### config.mk
export PLATFORM = asap7
export DESIGN_NAME = hazard_scoreboard_flat
export DESIGN_NICKNAME = d
export VERILOG_FILES = /design/src/rtl/hazard_scoreboard_if.sv /design/src/rtl/hazard_scoreboard.sv /design/src/flat_wrapper.sv
export SDC_FILE = /design/constraint.sdc
export NUM_CORES = 1
export LEC_CHECK = 0
export BUFFER_PORTS_ARGS = -buffer_cell BUFx2_ASAP7_75t_R
export CAP_MARGIN = 20
export CORE_MARGIN = 0.5
export CORE_UTILIZATION = 49
export CORNER = BC
export CTS_BUF_LIST = BUFx16f_ASAP7_75t_R
export CTS_CLUSTER_DIAMETER = 20
export DETAILED_ROUTE_END_ITERATION = 10
export HOLD_SLACK_MARGIN = 2.0
export PLACE_DENSITY = 0.78
export SETUP_SLACK_MARGIN = 2.0
export SLEW_MARGIN = 20
export SYNTH_ARGS = -nofsm -noshare
export SYNTH_HDL_FRONTEND = slang
export SYNTH_SLANG_ARGS = --single-unit
### constraint.sdc
# times in ps, capacitances in fF
create_clock -name clk -period 220 [get_ports clk]
set_input_delay 11 -clock clk [delete_from_list [all_inputs] [get_ports clk]]
set_output_delay 11 -clock clk [all_outputs]
set_load 0.5 [all_outputs]
### src/rtl/hazard_scoreboard_if.sv
// Fetch-to-execute channel of the hazard scoreboard: instruction in, issued instruction out,
// combinational hold request back to fetch, pipeline flush and the stall statistic.
interface hazard_scoreboard_if #(
    parameter int unsigned INSTR_W = 24
);
    logic               flush;
    logic               instr_valid;
    logic [INSTR_W-1:0] instruction_in;
    logic [INSTR_W-1:0] instruction_out;
    logic               issue_valid;
    logic               fetch_next;
    logic [15:0]        stall_count;

    modport master (
        output flush, instr_valid, instruction_in,
        input  instruction_out, issue_valid, fetch_next, stall_count
    );

    modport slave (
        input  flush, instr_valid, instruction_in,
        output instruction_out, issue_valid, fetch_next, stall_count
    );
endinterface

### src/rtl/hazard_scoreboard.sv
// Read-after-write hazard unit: one countdown per architectural register tracks in-flight
// writes; a reader of a pending register holds fetch and sends a bubble to execute.
module hazard_scoreboard #(
    parameter int unsigned       INSTR_W = 24,
    parameter int unsigned       OPC_W   = 6,
    parameter int unsigned       REG_W   = 2,
    parameter int unsigned       SRC_W   = 4,
    parameter int unsigned       LAT     = 2,
    parameter bit                FORWARD = 1'b0,
    parameter logic [OPC_W-1:0]  LI_OPC  = '0
) (
    input  logic               clk,
    input  logic               rst,
    hazard_scoreboard_if.slave bus
);
    localparam int unsigned NREGS  = 2 ** REG_W;
    localparam int unsigned CNT_W  = 4;
    localparam int unsigned RD_LSB = INSTR_W - OPC_W - REG_W;
    localparam int unsigned RS_LSB = INSTR_W - OPC_W - REG_W - SRC_W;
    localparam logic [15:0] SAT    = 16'hFFFF;

    logic [CNT_W-1:0] cnt [NREGS];
    logic [OPC_W-1:0] opc;
    logic [REG_W-1:0] rd;
    logic [REG_W-1:0] rs;
    logic             is_li;
    logic             hazard;

    // With a bypass path the final countdown cycle can already be forwarded.
    function automatic logic pending(input logic [CNT_W-1:0] c);
        return FORWARD ? (c > CNT_W'(1)) : (c != CNT_W'(0));
    endfunction

    assign opc   = bus.instruction_in[INSTR_W-1 -: OPC_W];
    assign rd    = bus.instruction_in[RD_LSB +: REG_W];
    assign rs    = bus.instruction_in[RS_LSB +: REG_W];
    assign is_li = (opc == LI_OPC);

    always_comb begin
        hazard = 1'b0;
        if (bus.instr_valid && !bus.flush && !rst && !is_li)
            hazard = pending(cnt[rd]) || pending(cnt[rs]);
    end

    assign bus.fetch_next = hazard;

    always_ff @(posedge clk) begin
        if (rst) begin
            for (int r = 0; r < NREGS; r++) cnt[r] <= '0;
            bus.instruction_out <= '0;
            bus.issue_valid     <= 1'b0;
            bus.stall_count     <= '0;
        end else if (bus.flush) begin
            // Redirect: forget in-flight writes and drop the presented instruction.
            for (int r = 0; r < NREGS; r++) cnt[r] <= '0;
            bus.instruction_out <= '0;
            bus.issue_valid     <= 1'b0;
        end else begin
            for (int r = 0; r < NREGS; r++)
                if (cnt[r] != CNT_W'(0)) cnt[r] <= cnt[r] - CNT_W'(1);
            if (bus.instr_valid && !hazard) begin
                cnt[rd]             <= CNT_W'(LAT);
                bus.instruction_out <= bus.instruction_in;
                bus.issue_valid     <= 1'b1;
            end else begin
                bus.instruction_out <= '0;
                bus.issue_valid     <= 1'b0;
            end
            if (hazard && bus.stall_count != SAT)
                bus.stall_count <= bus.stall_count + 16'd1;
        end
    end
endmodule

### src/flat_wrapper.sv
// flat-port wrapper written by rule: the top's interface ports become plain ports
module hazard_scoreboard_flat 
#(
    parameter int unsigned       INSTR_W = 24,
    parameter int unsigned       OPC_W   = 6,
    parameter int unsigned       REG_W   = 2,
    parameter int unsigned       SRC_W   = 4,
    parameter int unsigned       LAT     = 2,
    parameter bit                FORWARD = 1'b0,
    parameter logic [OPC_W-1:0]  LI_OPC  = '0
)
  (clk, rst, bus_flush, bus_instr_valid, bus_instruction_in, bus_instruction_out, bus_issue_valid, bus_fetch_next, bus_stall_count);
  hazard_scoreboard_if #(.INSTR_W(INSTR_W)) bus_i ();
  input  logic clk;
  input  logic rst;
  input wire logic [$bits(bus_i.flush)-1:0] bus_flush;
  input wire logic [$bits(bus_i.instr_valid)-1:0] bus_instr_valid;
  input wire logic [$bits(bus_i.instruction_in)-1:0] bus_instruction_in;
  output wire logic [$bits(bus_i.instruction_out)-1:0] bus_instruction_out;
  output wire logic [$bits(bus_i.issue_valid)-1:0] bus_issue_valid;
  output wire logic [$bits(bus_i.fetch_next)-1:0] bus_fetch_next;
  output wire logic [$bits(bus_i.stall_count)-1:0] bus_stall_count;
  assign bus_i.flush = bus_flush;
  assign bus_i.instr_valid = bus_instr_valid;
  assign bus_i.instruction_in = bus_instruction_in;
  assign bus_instruction_out = bus_i.instruction_out;
  assign bus_issue_valid = bus_i.issue_valid;
  assign bus_fetch_next = bus_i.fetch_next;
  assign bus_stall_count = bus_i.stall_count;
  hazard_scoreboard #(.INSTR_W(INSTR_W), .OPC_W(OPC_W), .REG_W(REG_W), .SRC_W(SRC_W), .LAT(LAT), .FORWARD(FORWARD), .LI_OPC(LI_OPC)) u_core (.clk(clk), .rst(rst), .bus(bus_i));
endmodule
==> results of run 1 <==
[cells in the mapped netlist, types with 3 or more instances]
cell / n / area share, %
NAND3x1_ASAP7_75t_R: 3 / 1.3
OA21x2_ASAP7_75t_R: 6 / 1.6
AND2x4_ASAP7_75t_R: 19 / 7.4
OA211x2_ASAP7_75t_R: 5 / 1.6
OR2x2_ASAP7_75t_R: 5 / 1.2
OR3x1_ASAP7_75t_R: 8 / 1.9
OR4x1_ASAP7_75t_R: 4 / 1.1
AND4x1_ASAP7_75t_R: 14 / 3.8
AOI21x1_ASAP7_75t_R: 7 / 2.2
INVx1_ASAP7_75t_R: 58 / 6.8
AO21x1_ASAP7_75t_R: 19 / 4.5
NAND2x1_ASAP7_75t_R: 13 / 3.1
AND5x1_ASAP7_75t_R: 3 / 0.94
OAI22x1_ASAP7_75t_R: 3 / 1.2
AND2x2_ASAP7_75t_R: 8 / 1.9
BUFx2_ASAP7_75t_R: 6 / 1.2
AND3x1_ASAP7_75t_R: 20 / 4.7
AO32x1_ASAP7_75t_R: 3 / 0.94
XNOR2x2_ASAP7_75t_R: 3 / 1.3
DFFHQNx1_ASAP7_75t_R: 57 / 45
NOR2x1_ASAP7_75t_R: 8 / 1.9
[registers in the layout, summed over array words and instances (netlist names)]
name and cells:
u_core.cnt 16, u_core.bus.instruction_out 24, u_core.bus.stall_count 16, u_core.bus.issue_valid 1
[kinds of logic (layout without fill, tap and decap cells)]
family                 Yosys count  in the layout
AND/OR/NAND/NOR                108            108
buffers and inverters           71            213
flip-flops                      57             57
AO/OA/AOI/OAI                   46             46
XOR/XNOR                         3              3
[cell type report]
class / count / area (µm²) / share of cell area (%)
clock inverter: 4 / 0.2479 / 0.4750
sequential: 57 / 16.62 / 31.85
tap: 64 / 1.866 / 3.576
clock buffer: 11 / 3.528 / 6.762
timing repair buffer: 139 / 10.73 / 20.56
multi-input combinational: 157 / 16.56 / 31.74
inverter: 59 / 2.624 / 5.029
[per-stage QoR]
stage,cells,TNS [ps],power [W]
after floorplan,285,-4.563,0.0004839
after global placement,427,0,0.0005058
after detailed placement,427,0,0.0005068
after global routing,491,0,0.001200
after CTS,489,0,0.001181
final,491,0,0.001178
[tightest hold or removal path: stages]
cell and delay (ps):
BUFx2_ASAP7_75t_R 10, BUFx2_ASAP7_75t_R 13, AND2x2_ASAP7_75t_R 14
[final timing paths]
check | slack (ps) | to | cells after the start | from
max | 4 | u_core.bus.stall_count[5] | 8 | u_core.cnt[3][1]
min | 2 | u_core.bus.instruction_out[23] | 3 | bus_instruction_in[23]
max reg2reg | 4 | u_core.bus.stall_count[5] | 8 | u_core.cnt[3][1]
min reg2reg | 37 | u_core.bus.stall_count[15] | 1 | u_core.bus.stall_count[15]
[power breakdown]
part | switching (W) | internal [W]
Sequential | 0.00000306 | 0.000406
Combinational | 0.0000541 | 0.0000635
Clock | 0.000194 | 0.000458
[per-layer routing]
metal | vias up | part of all wire (%) | wire length, µm
M1 | 1204 | - | -
M2 | 1480 | 36 | 254
M3 | 165 | 52 | 367
M4 | 60 | 7.5 | 53
M5 | 0 | 4.5 | 32
M6 | 0 | 0 | 0
M7 | - | 0 | 0
[timing repair]
action                                 CTS  global route
pin swaps                                2             1
setup buffers                            4             2
gates resized for setup                  1             0
gates cloned                             1             0
hold buffers                            42             0
setup endpoints to repair                1             3
endpoints found under the hold margin   28             0
==> flow_summary.toml, run 1 <==
[floorplanning]
ioPinCount = 70
fp.dieArea_um2 = 94.38
die-width_um = 9.715
floorplan.rows = 32
die_h_um = 9.715
core_area_um2 = 74.65
initial_core_util_pct = 49.86

[grt]
grt_use_m2_pct = 19.55
globalRoutem3Util_pct = 20.06
grt-busiest-layer = "M3"
grt_max_degree = 29
grt_util_m4_pct = 2.664
grt_first_pass_wirelength_um = 1185
grt_remaining_overflow = 0
number_of_global_route_vias_before_repair = 2862
globalRouteTotalUtil_pct = 9.542

[sta]
rsz0062_at_grt = "false"
fin_ws_ps = 3.616
slew-limit-headroom_pct = 80.82
period_minus_slack_ps = 216.4
final.period_utilization_pct = 98.36
setup_violators_final = 0
finalClockSkew_ps = 3.127
timing.hold.ws_ps = 2.141
final_hold_viol_count = 0
worstMarginPinSlew_ps = 61.37
maxClockFrequency_mhz = 4621
final-max-slew-violation-count = 0

[yosys]
synth_xor_area_share_pct = 1.293
synth.yosys.seq_area_share_pct = 44.65
synthCells = 285
synth_warnings = 1
synth_compound_area_share_pct = 12.97
synth_seq_cells = 57
largest_family_of_logic_cells_by_synthesized_area = "simple AND/OR/NAND/NOR gates"
synth.net_count = 313
ys.flop_type = "DFFHQNx1_ASAP7_75t_R"
synth-simple-area-share_pct = 30.20
synth.lib_cells_used.distinct = 31
syn_area_cell_um2 = 0.1306
synthesis.area_um2 = 37.22
synthAdderAreaFrac_pct = 0
async_reset_ff_share_pct = 0

[route]
detail-route-antenna-nets = 0
drc = 0
via_count = 2909
detail_route.wl_per_cell_um = 1.442
detail_route.first_pass.iterations = 3
iter_0_drt_violations = 46
postRouteWirelength_um = 708
vias_per_cell = 5.925

[critical_path]
crit_fanout = 12
buffering_stage_count_on_the_worst_path_with_inverters_included = 2
worstSetupStartpointType = "register"
critical-path-slowest-cell = "DFFHQNx1_ASAP7_75t_R"
critical_path.top_delay_family = "simple AND/OR/NAND/NOR gates"
worst_ep_arrival_time_ps = 241
max_stage_delay_ps = 38
crit_type = "reg -> reg"
endpoint_kind = "register"
crit_path_cell_trace = "AND4x2 > NAND2x1 > OA211x2 > OR3x1 > BUFx10 > BUFx6f > NAND3x1 > AND3x2"
crit_required_ps = 244

[placed_design]
hpwlAfterDp_um = 477.3
gp_congestion = 0.5376
placedInstanceArea_um2 = 44.60
pre_cts_slack_ps = 4.172
io_buffer_count = 69

[power_and_ir_drop]
power_density_mw_per_mm2 = 22580
vdd_drop_max_uv = 7219
p_leak_nw = 37.13

[cts]
cts-htree-levels = 3
root_buffer = "BUFx16f_ASAP7_75t_R"
clk_transition_reported_paths_ps = 7
cts_sinks = 57
cts_buffers = 9
clk_latency_ps = 36
cts_buffer_depth = 2
cts_tree = "done"

[hold_path]
worst_min_delay_path_category = "in -> reg"

[finish]
fill_cells = 348
post_route_cells_drive_above_1_share_pct = 47.78
syn_to_final_growth_pct = 40.19
fin_util_pct = 69.90
finalInstanceArea_um2 = 52.18
mostFrequentLayoutCell = "BUFx2_ASAP7_75t_R"
diodes = 0
final_net_count = 451
layout_common_cells = "BUFx2_ASAP7_75t_R, INVx1_ASAP7_75t_R, DFFHQNx1_ASAP7_75t_R"

[outcome]
outcome = "finished, final reports clean"

[run]
drv.max_cap_violation_count = 0
No activity file was read; power rests on OpenSTA's default activity.
==> run 2, diff against run 1 <==
Settings changed: HOLD_SLACK_MARGIN 2.0 to 15.0.
==> flow_summary.toml, run 2 (synthesis results as in run 1) <==
[floorplanning]
core_area_um2 = 74.65
die-width_um = 9.715
floorplan.rows = 32
die_h_um = 9.715
ioPinCount = 70
initial_core_util_pct = 49.86
fp.dieArea_um2 = 94.38

[cts]
cts_tree = "done"
cts-htree-levels = 3
cts_buffers = 9
clk_latency_ps = 38
cts_buffer_depth = 2
cts_sinks = 57
root_buffer = "BUFx16f_ASAP7_75t_R"
clk_transition_reported_paths_ps = 8

[route]
detail_route.first_pass.iterations = 3
drc = 0
route.m4.wl_um = 58
wl_m3_um = 420
routed.top_layer = "M5"
postRouteWirelength_um = 803
route.layer.m2.wl_um = 287
detail-route-antenna-nets = 0
iter_0_drt_violations = 38
vias_per_cell = 5.878
detail_route.wl_per_cell_um = 1.535
via_count = 3074

[hold_path]
worst_min_delay_path_category = "in -> reg"

[finish]
register_area_um2 = 16.62
layout.cells.non_filler = 523
multi_input_comb_area_um2 = 16.56
largest_register_ff_count = 24
fill_cells = 335
diodes = 0
finalInstanceArea_um2 = 54.51
layout_common_cells = "BUFx2_ASAP7_75t_R, INVx1_ASAP7_75t_R, DFFHQNx1_ASAP7_75t_R"
final_net_count = 483
syn_to_final_growth_pct = 46.45
max_flop_register = "u_core.bus.instruction_out"
mostFrequentLayoutCell = "BUFx2_ASAP7_75t_R"
reg_top3 = "u_core.bus.instruction_out: 24 flops, u_core.bus.stall_count: 16 flops, u_core.cnt: 16 flops"
post_route_cells_drive_above_1_share_pct = 51.42

[sta]
final_hold_viol_count = 0
timing.hold.ws_ps = 16.95
maxClockFrequency_mhz = 4619
worstMarginPinSlew_ps = 61.01
slew-limit-headroom_pct = 80.94
setup_violators_final = 0
final.period_utilization_pct = 98.40
period_minus_slack_ps = 216.5
finalClockSkew_ps = 5.156
final-max-slew-violation-count = 0
rsz0062_at_grt = "true"

[grt]
number_of_global_route_vias_before_repair = 3071
grt_first_pass_wirelength_um = 1328
globalRouteTotalUtil_pct = 10.79
grt_remaining_overflow = 0
grt_max_degree = 29

[run]
drv.max_cap_violation_count = 0

[power_and_ir_drop]
p_leak_nw = 38.52
vdd_drop_max_uv = 7271
power_density_mw_per_mm2 = 21920

[critical_path]
worstSetupStartpointType = "register"
crit_type = "reg -> out"
worst_ep_arrival_time_ps = 205
endpoint_kind = "output pin"
crit_fanout = 3
crit_required_ps = 209

[placed_design]
numPlacedInstances = 427
hpwlAfterDp_um = 477.3
gp_congestion = 0.5376
placedInstanceArea_um2 = 44.60
io_buffer_count = 69

[outcome]
outcome = "finished, final reports clean"
[run 2: per-layer routing]
layer	up-vias	GRT usage, %
M7	-	0
M6	0	0
M2	1568	21.91
M3	177	23.23
M5	0	4.352
M4	61	2.748
M1	1268	-
[run 2: cell type report]
class / count / share of cell area [%]
Clock inverter: 4 / 0.4547
Inverter: 59 / 4.814
Tap cell: 64 / 3.423
Clock buffer: 11 / 6.472
Timing Repair Buffer: 171 / 23.96
Multi-Input combinational cell: 157 / 30.38
Sequential cell: 57 / 30.49
[run 2: worst max-delay path: stages, from the launching register on]
cell	delay, ps
DFFHQNx1_ASAP7_75t_R	38
AND4x2_ASAP7_75t_R	29
NAND2x1_ASAP7_75t_R	6
OA211x2_ASAP7_75t_R	25
OR3x1_ASAP7_75t_R	26
BUFx10_ASAP7_75t_R	20
AND3x1_ASAP7_75t_R	11
BUFx2_ASAP7_75t_R	13
[run 2: timing repair]
item / CTS / global route
hold buffers: 74 / 0
setup buffers: 4 / 2
hold endpoints to repair: 39 / 0
gates cloned: 1 / 0
resized for setup: 1 / 0
pin swaps: 2 / 1
endpoints found under the setup margin: 1 / 4
[run 2: power by group]
part | internal [W] | leakage [nW] | switching (W)
clock network | 0.000457 | 3.73 | 0.000197
logic | 0.0000729 | 25.4 | 0.0000582
registers | 0.000406 | 9.38 | 0.00000319
[run 2: worst paths after layout]
path / start / end / slack (ps) / cells past startpoint
setup / recovery: u_core.cnt[3][1] / bus_fetch_next / 4 / 7
hold / removal: bus_instruction_in[13] / u_core.bus.instruction_out[13] / 17 / 4
setup reg to reg: u_core.cnt[3][1] / u_core.bus.instruction_out[23] / 5 / 7
hold reg to reg: u_core.bus.stall_count[15] / u_core.bus.stall_count[15] / 37 / 1
[run 2: per-stage QoR]
step	setup TNS, ps	power, W	setup WS, ps	utilization, %
after global routing	0	0.001216	1.477	73.03
after CTS	0	0.001193	2.996	72.79
after detailed placement	0	0.0005068	4.172	59.75
after floorplan	-4.563	0.0004839	-0.3446	-
final	0	0.001195	3.523	73.03
after global placement	0	0.0005058	6.180	59.75
==> run 3, diff against run 2 <==
Settings changed: MAX_ROUTING_LAYER from default to M5.
==> flow_summary.toml, run 3 (synthesis results as in run 1) <==
[outcome]
outcome = "finished, final reports clean"

[sta]
finalClockSkew_ps = 4.049
final-max-slew-violation-count = 0
rsz0062_at_grt = "true"
final_hold_viol_count = 0
period_minus_slack_ps = 215.7
worstMarginPinSlew_ps = 65.71
slew-limit-headroom_pct = 79.47
final.period_utilization_pct = 98.05
maxClockFrequency_mhz = 4636
setup_violators_final = 0
final.setup.tns_ps = 0

[placed_design]
gp_congestion = 0.5617
io_buffer_count = 69
numPlacedInstances = 428
hpwlAfterDp_um = 475.3

[critical_path]
critical-path-slowest-cell = "DFFHQNx1_ASAP7_75t_R"
endpoint_kind = "output pin"
worst_ep_arrival_time_ps = 205
max_stage_delay_ps = 39
critical_path.reg2reg.startpoint = "u_core.cnt[3][1]"
crit_type = "reg -> out"
worstSetupStartpointType = "register"
reg_to_reg_slack_setup_ps = 6
r2r-end = "u_core.bus.stall_count[5]"
crit_path_cell_trace = "AND4x2 > NAND2x1 > OA211x2 > OR3x1 > BUFx10 > AND3x1 > BUFx3"
timing.reg2reg.worst_path_depth = 8
crit_required_ps = 209
crit_fanout = 3

[finish]
mostFrequentLayoutCell = "BUFx2_ASAP7_75t_R"
reg_top3 = "u_core.bus.instruction_out: 24 flops, u_core.bus.stall_count: 16 flops, u_core.cnt: 16 flops"
max_flop_register = "u_core.bus.instruction_out"
syn_to_final_growth_pct = 45.75
final_net_count = 482
post_route_cells_drive_above_1_share_pct = 51.31
layout.cells.non_filler = 522
fill_cells = 342
multi_input_comb_area_um2 = 16.56
register_area_um2 = 16.62
diodes = 0
largest_register_ff_count = 24
layout_common_cells = "BUFx2_ASAP7_75t_R, INVx1_ASAP7_75t_R, DFFHQNx1_ASAP7_75t_R"

[run]
drv.max_cap_violation_count = 0

[grt]
grt_first_pass_wirelength_um = 1305
grt_max_degree = 29
globalRouteTotalUtil_pct = 13.72
number_of_global_route_vias_before_repair = 3039
grt_remaining_overflow = 0

[power_and_ir_drop]
power.share.clock_pct = 53.2
swShare_pct = 22.21
power_density_mw_per_mm2 = 21290
share_comb_of_total_power_pct = 11.3
power_frac_seq_pct = 35.4
internal_power_w = 0.0008987
p_leak_nw = 38.29
vdd_drop_max_uv = 7153
total_switching_power_w = 0.0002565

[route]
iter_0_drt_violations = 62
vias_per_cell = 5.925
via_count = 3093
detail-route-antenna-nets = 0
postRouteWirelength_um = 800
detail_route.wl_per_cell_um = 1.533
drc = 0
detail_route.first_pass.iterations = 2

[hold_path]
hold-path-cell-count = 4
hold-path-endpoint = "u_core.bus.instruction_out[22]"
worst_min_delay_path_category = "in -> reg"
hp-start = "bus_instruction_in[22]"

[floorplanning]
die-width_um = 9.715
initial_core_util_pct = 49.86
core_area_um2 = 74.65
fp.dieArea_um2 = 94.38
ioPinCount = 70
die_h_um = 9.715
floorplan.rows = 32

[cts]
cts_sinks = 57
cts_buffers = 9
cts_tree = "done"
cts_buffer_depth = 2
cts-htree-levels = 3
clk_transition_reported_paths_ps = 8
clk_latency_ps = 37
root_buffer = "BUFx16f_ASAP7_75t_R"
[run 3: final cells by class]
cell class,count,share of cell area (%)
multi-input cells,157,30.53
clock inverters,5,0.6181
flip-flops and latches,57,30.64
well taps,64,3.440
repair buffers,170,23.97
clock buffers,10,5.912
inverters,59,4.891
[run 3: per-stage QoR]
stage | area [µm²] | hold WS, ps | power [W] | setup WS (ps) | utilization (%)
finish | 54.25 | 16.45 | 0.001155 | 4.282 | 72.68
global route | 54.25 | 15.34 | 0.001176 | -1.338 | 72.68
CTS | 53.77 | 15.50 | 0.001151 | 1.329 | 72.03
detailed placement | 44.69 | 25.94 | 0.0005067 | 1.584 | 59.86
global placement | 44.69 | 25.88 | 0.0005059 | 6.516 | 59.86
floorplan | 37.24 | 12.95 | 0.0004839 | -0.3446 | -
[run 3: per-layer routing]
layer	part of all wire, %	GRT usage (%)	vias up	routed length [µm]
M7	0	-	-	0
M6	0	-	0	0
M5	5.3	5.099	0	42
M4	7.8	3.679	57	62
M3	52	21.93	164	415
M2	35	20.84	1606	278
M1	-	-	1266	-
[run 3: worst max-delay path, delay by kind of cell, from the launching register on]
kind | cells | cell delay (ps)
and+or+nand+nor | 4 | 71
AOI/OAI and AO/OA | 1 | 25
buffers and inverters | 2 | 32
DFF | 1 | 39
[run 3: how the worst max path moves through the flow]
stage / start / endpoint / slack (ps) / depth (start not counted)
floorplan: u_core.cnt[3][0] / u_core.bus.instruction_out[0] / -0.3 / 8
global placement: u_core.cnt[3][1] / u_core.bus.instruction_out[14] / 7 / 7
detailed placement: u_core.cnt[3][2] / u_core.bus.instruction_out[23] / 2 / 7
CTS: u_core.cnt[3][2] / bus_fetch_next / 1 / 7
global route: u_core.cnt[3][2] / bus_fetch_next / -1 / 7
finish: u_core.cnt[3][1] / bus_fetch_next / 4 / 7
[run 3: what timing repair did]
action	4_1_cts	5_1_grt
hold endpoints to repair	40	5
gates cloned	1	0
endpoints found under the setup margin	2	6
pin swaps	2	2
hold buffers	68	5
setup buffers	4	1
gates resized for setup	2	2
[run 3: power groups by stage]
| stage | Clock (W) | Sequential (W) | Combinational [W] |
|---|---|---|---|
| CTS | 0.000615 | 0.000410 | 0.000126 |
| global placement | 0 | 0.000418 | 0.0000880 |
| floorplan | 0 | 0.000419 | 0.0000647 |
| detailed placement | 0 | 0.000418 | 0.0000888 |
| global route | 0.000631 | 0.000409 | 0.000136 |
| finish | 0.000615 | 0.000410 | 0.000131 |
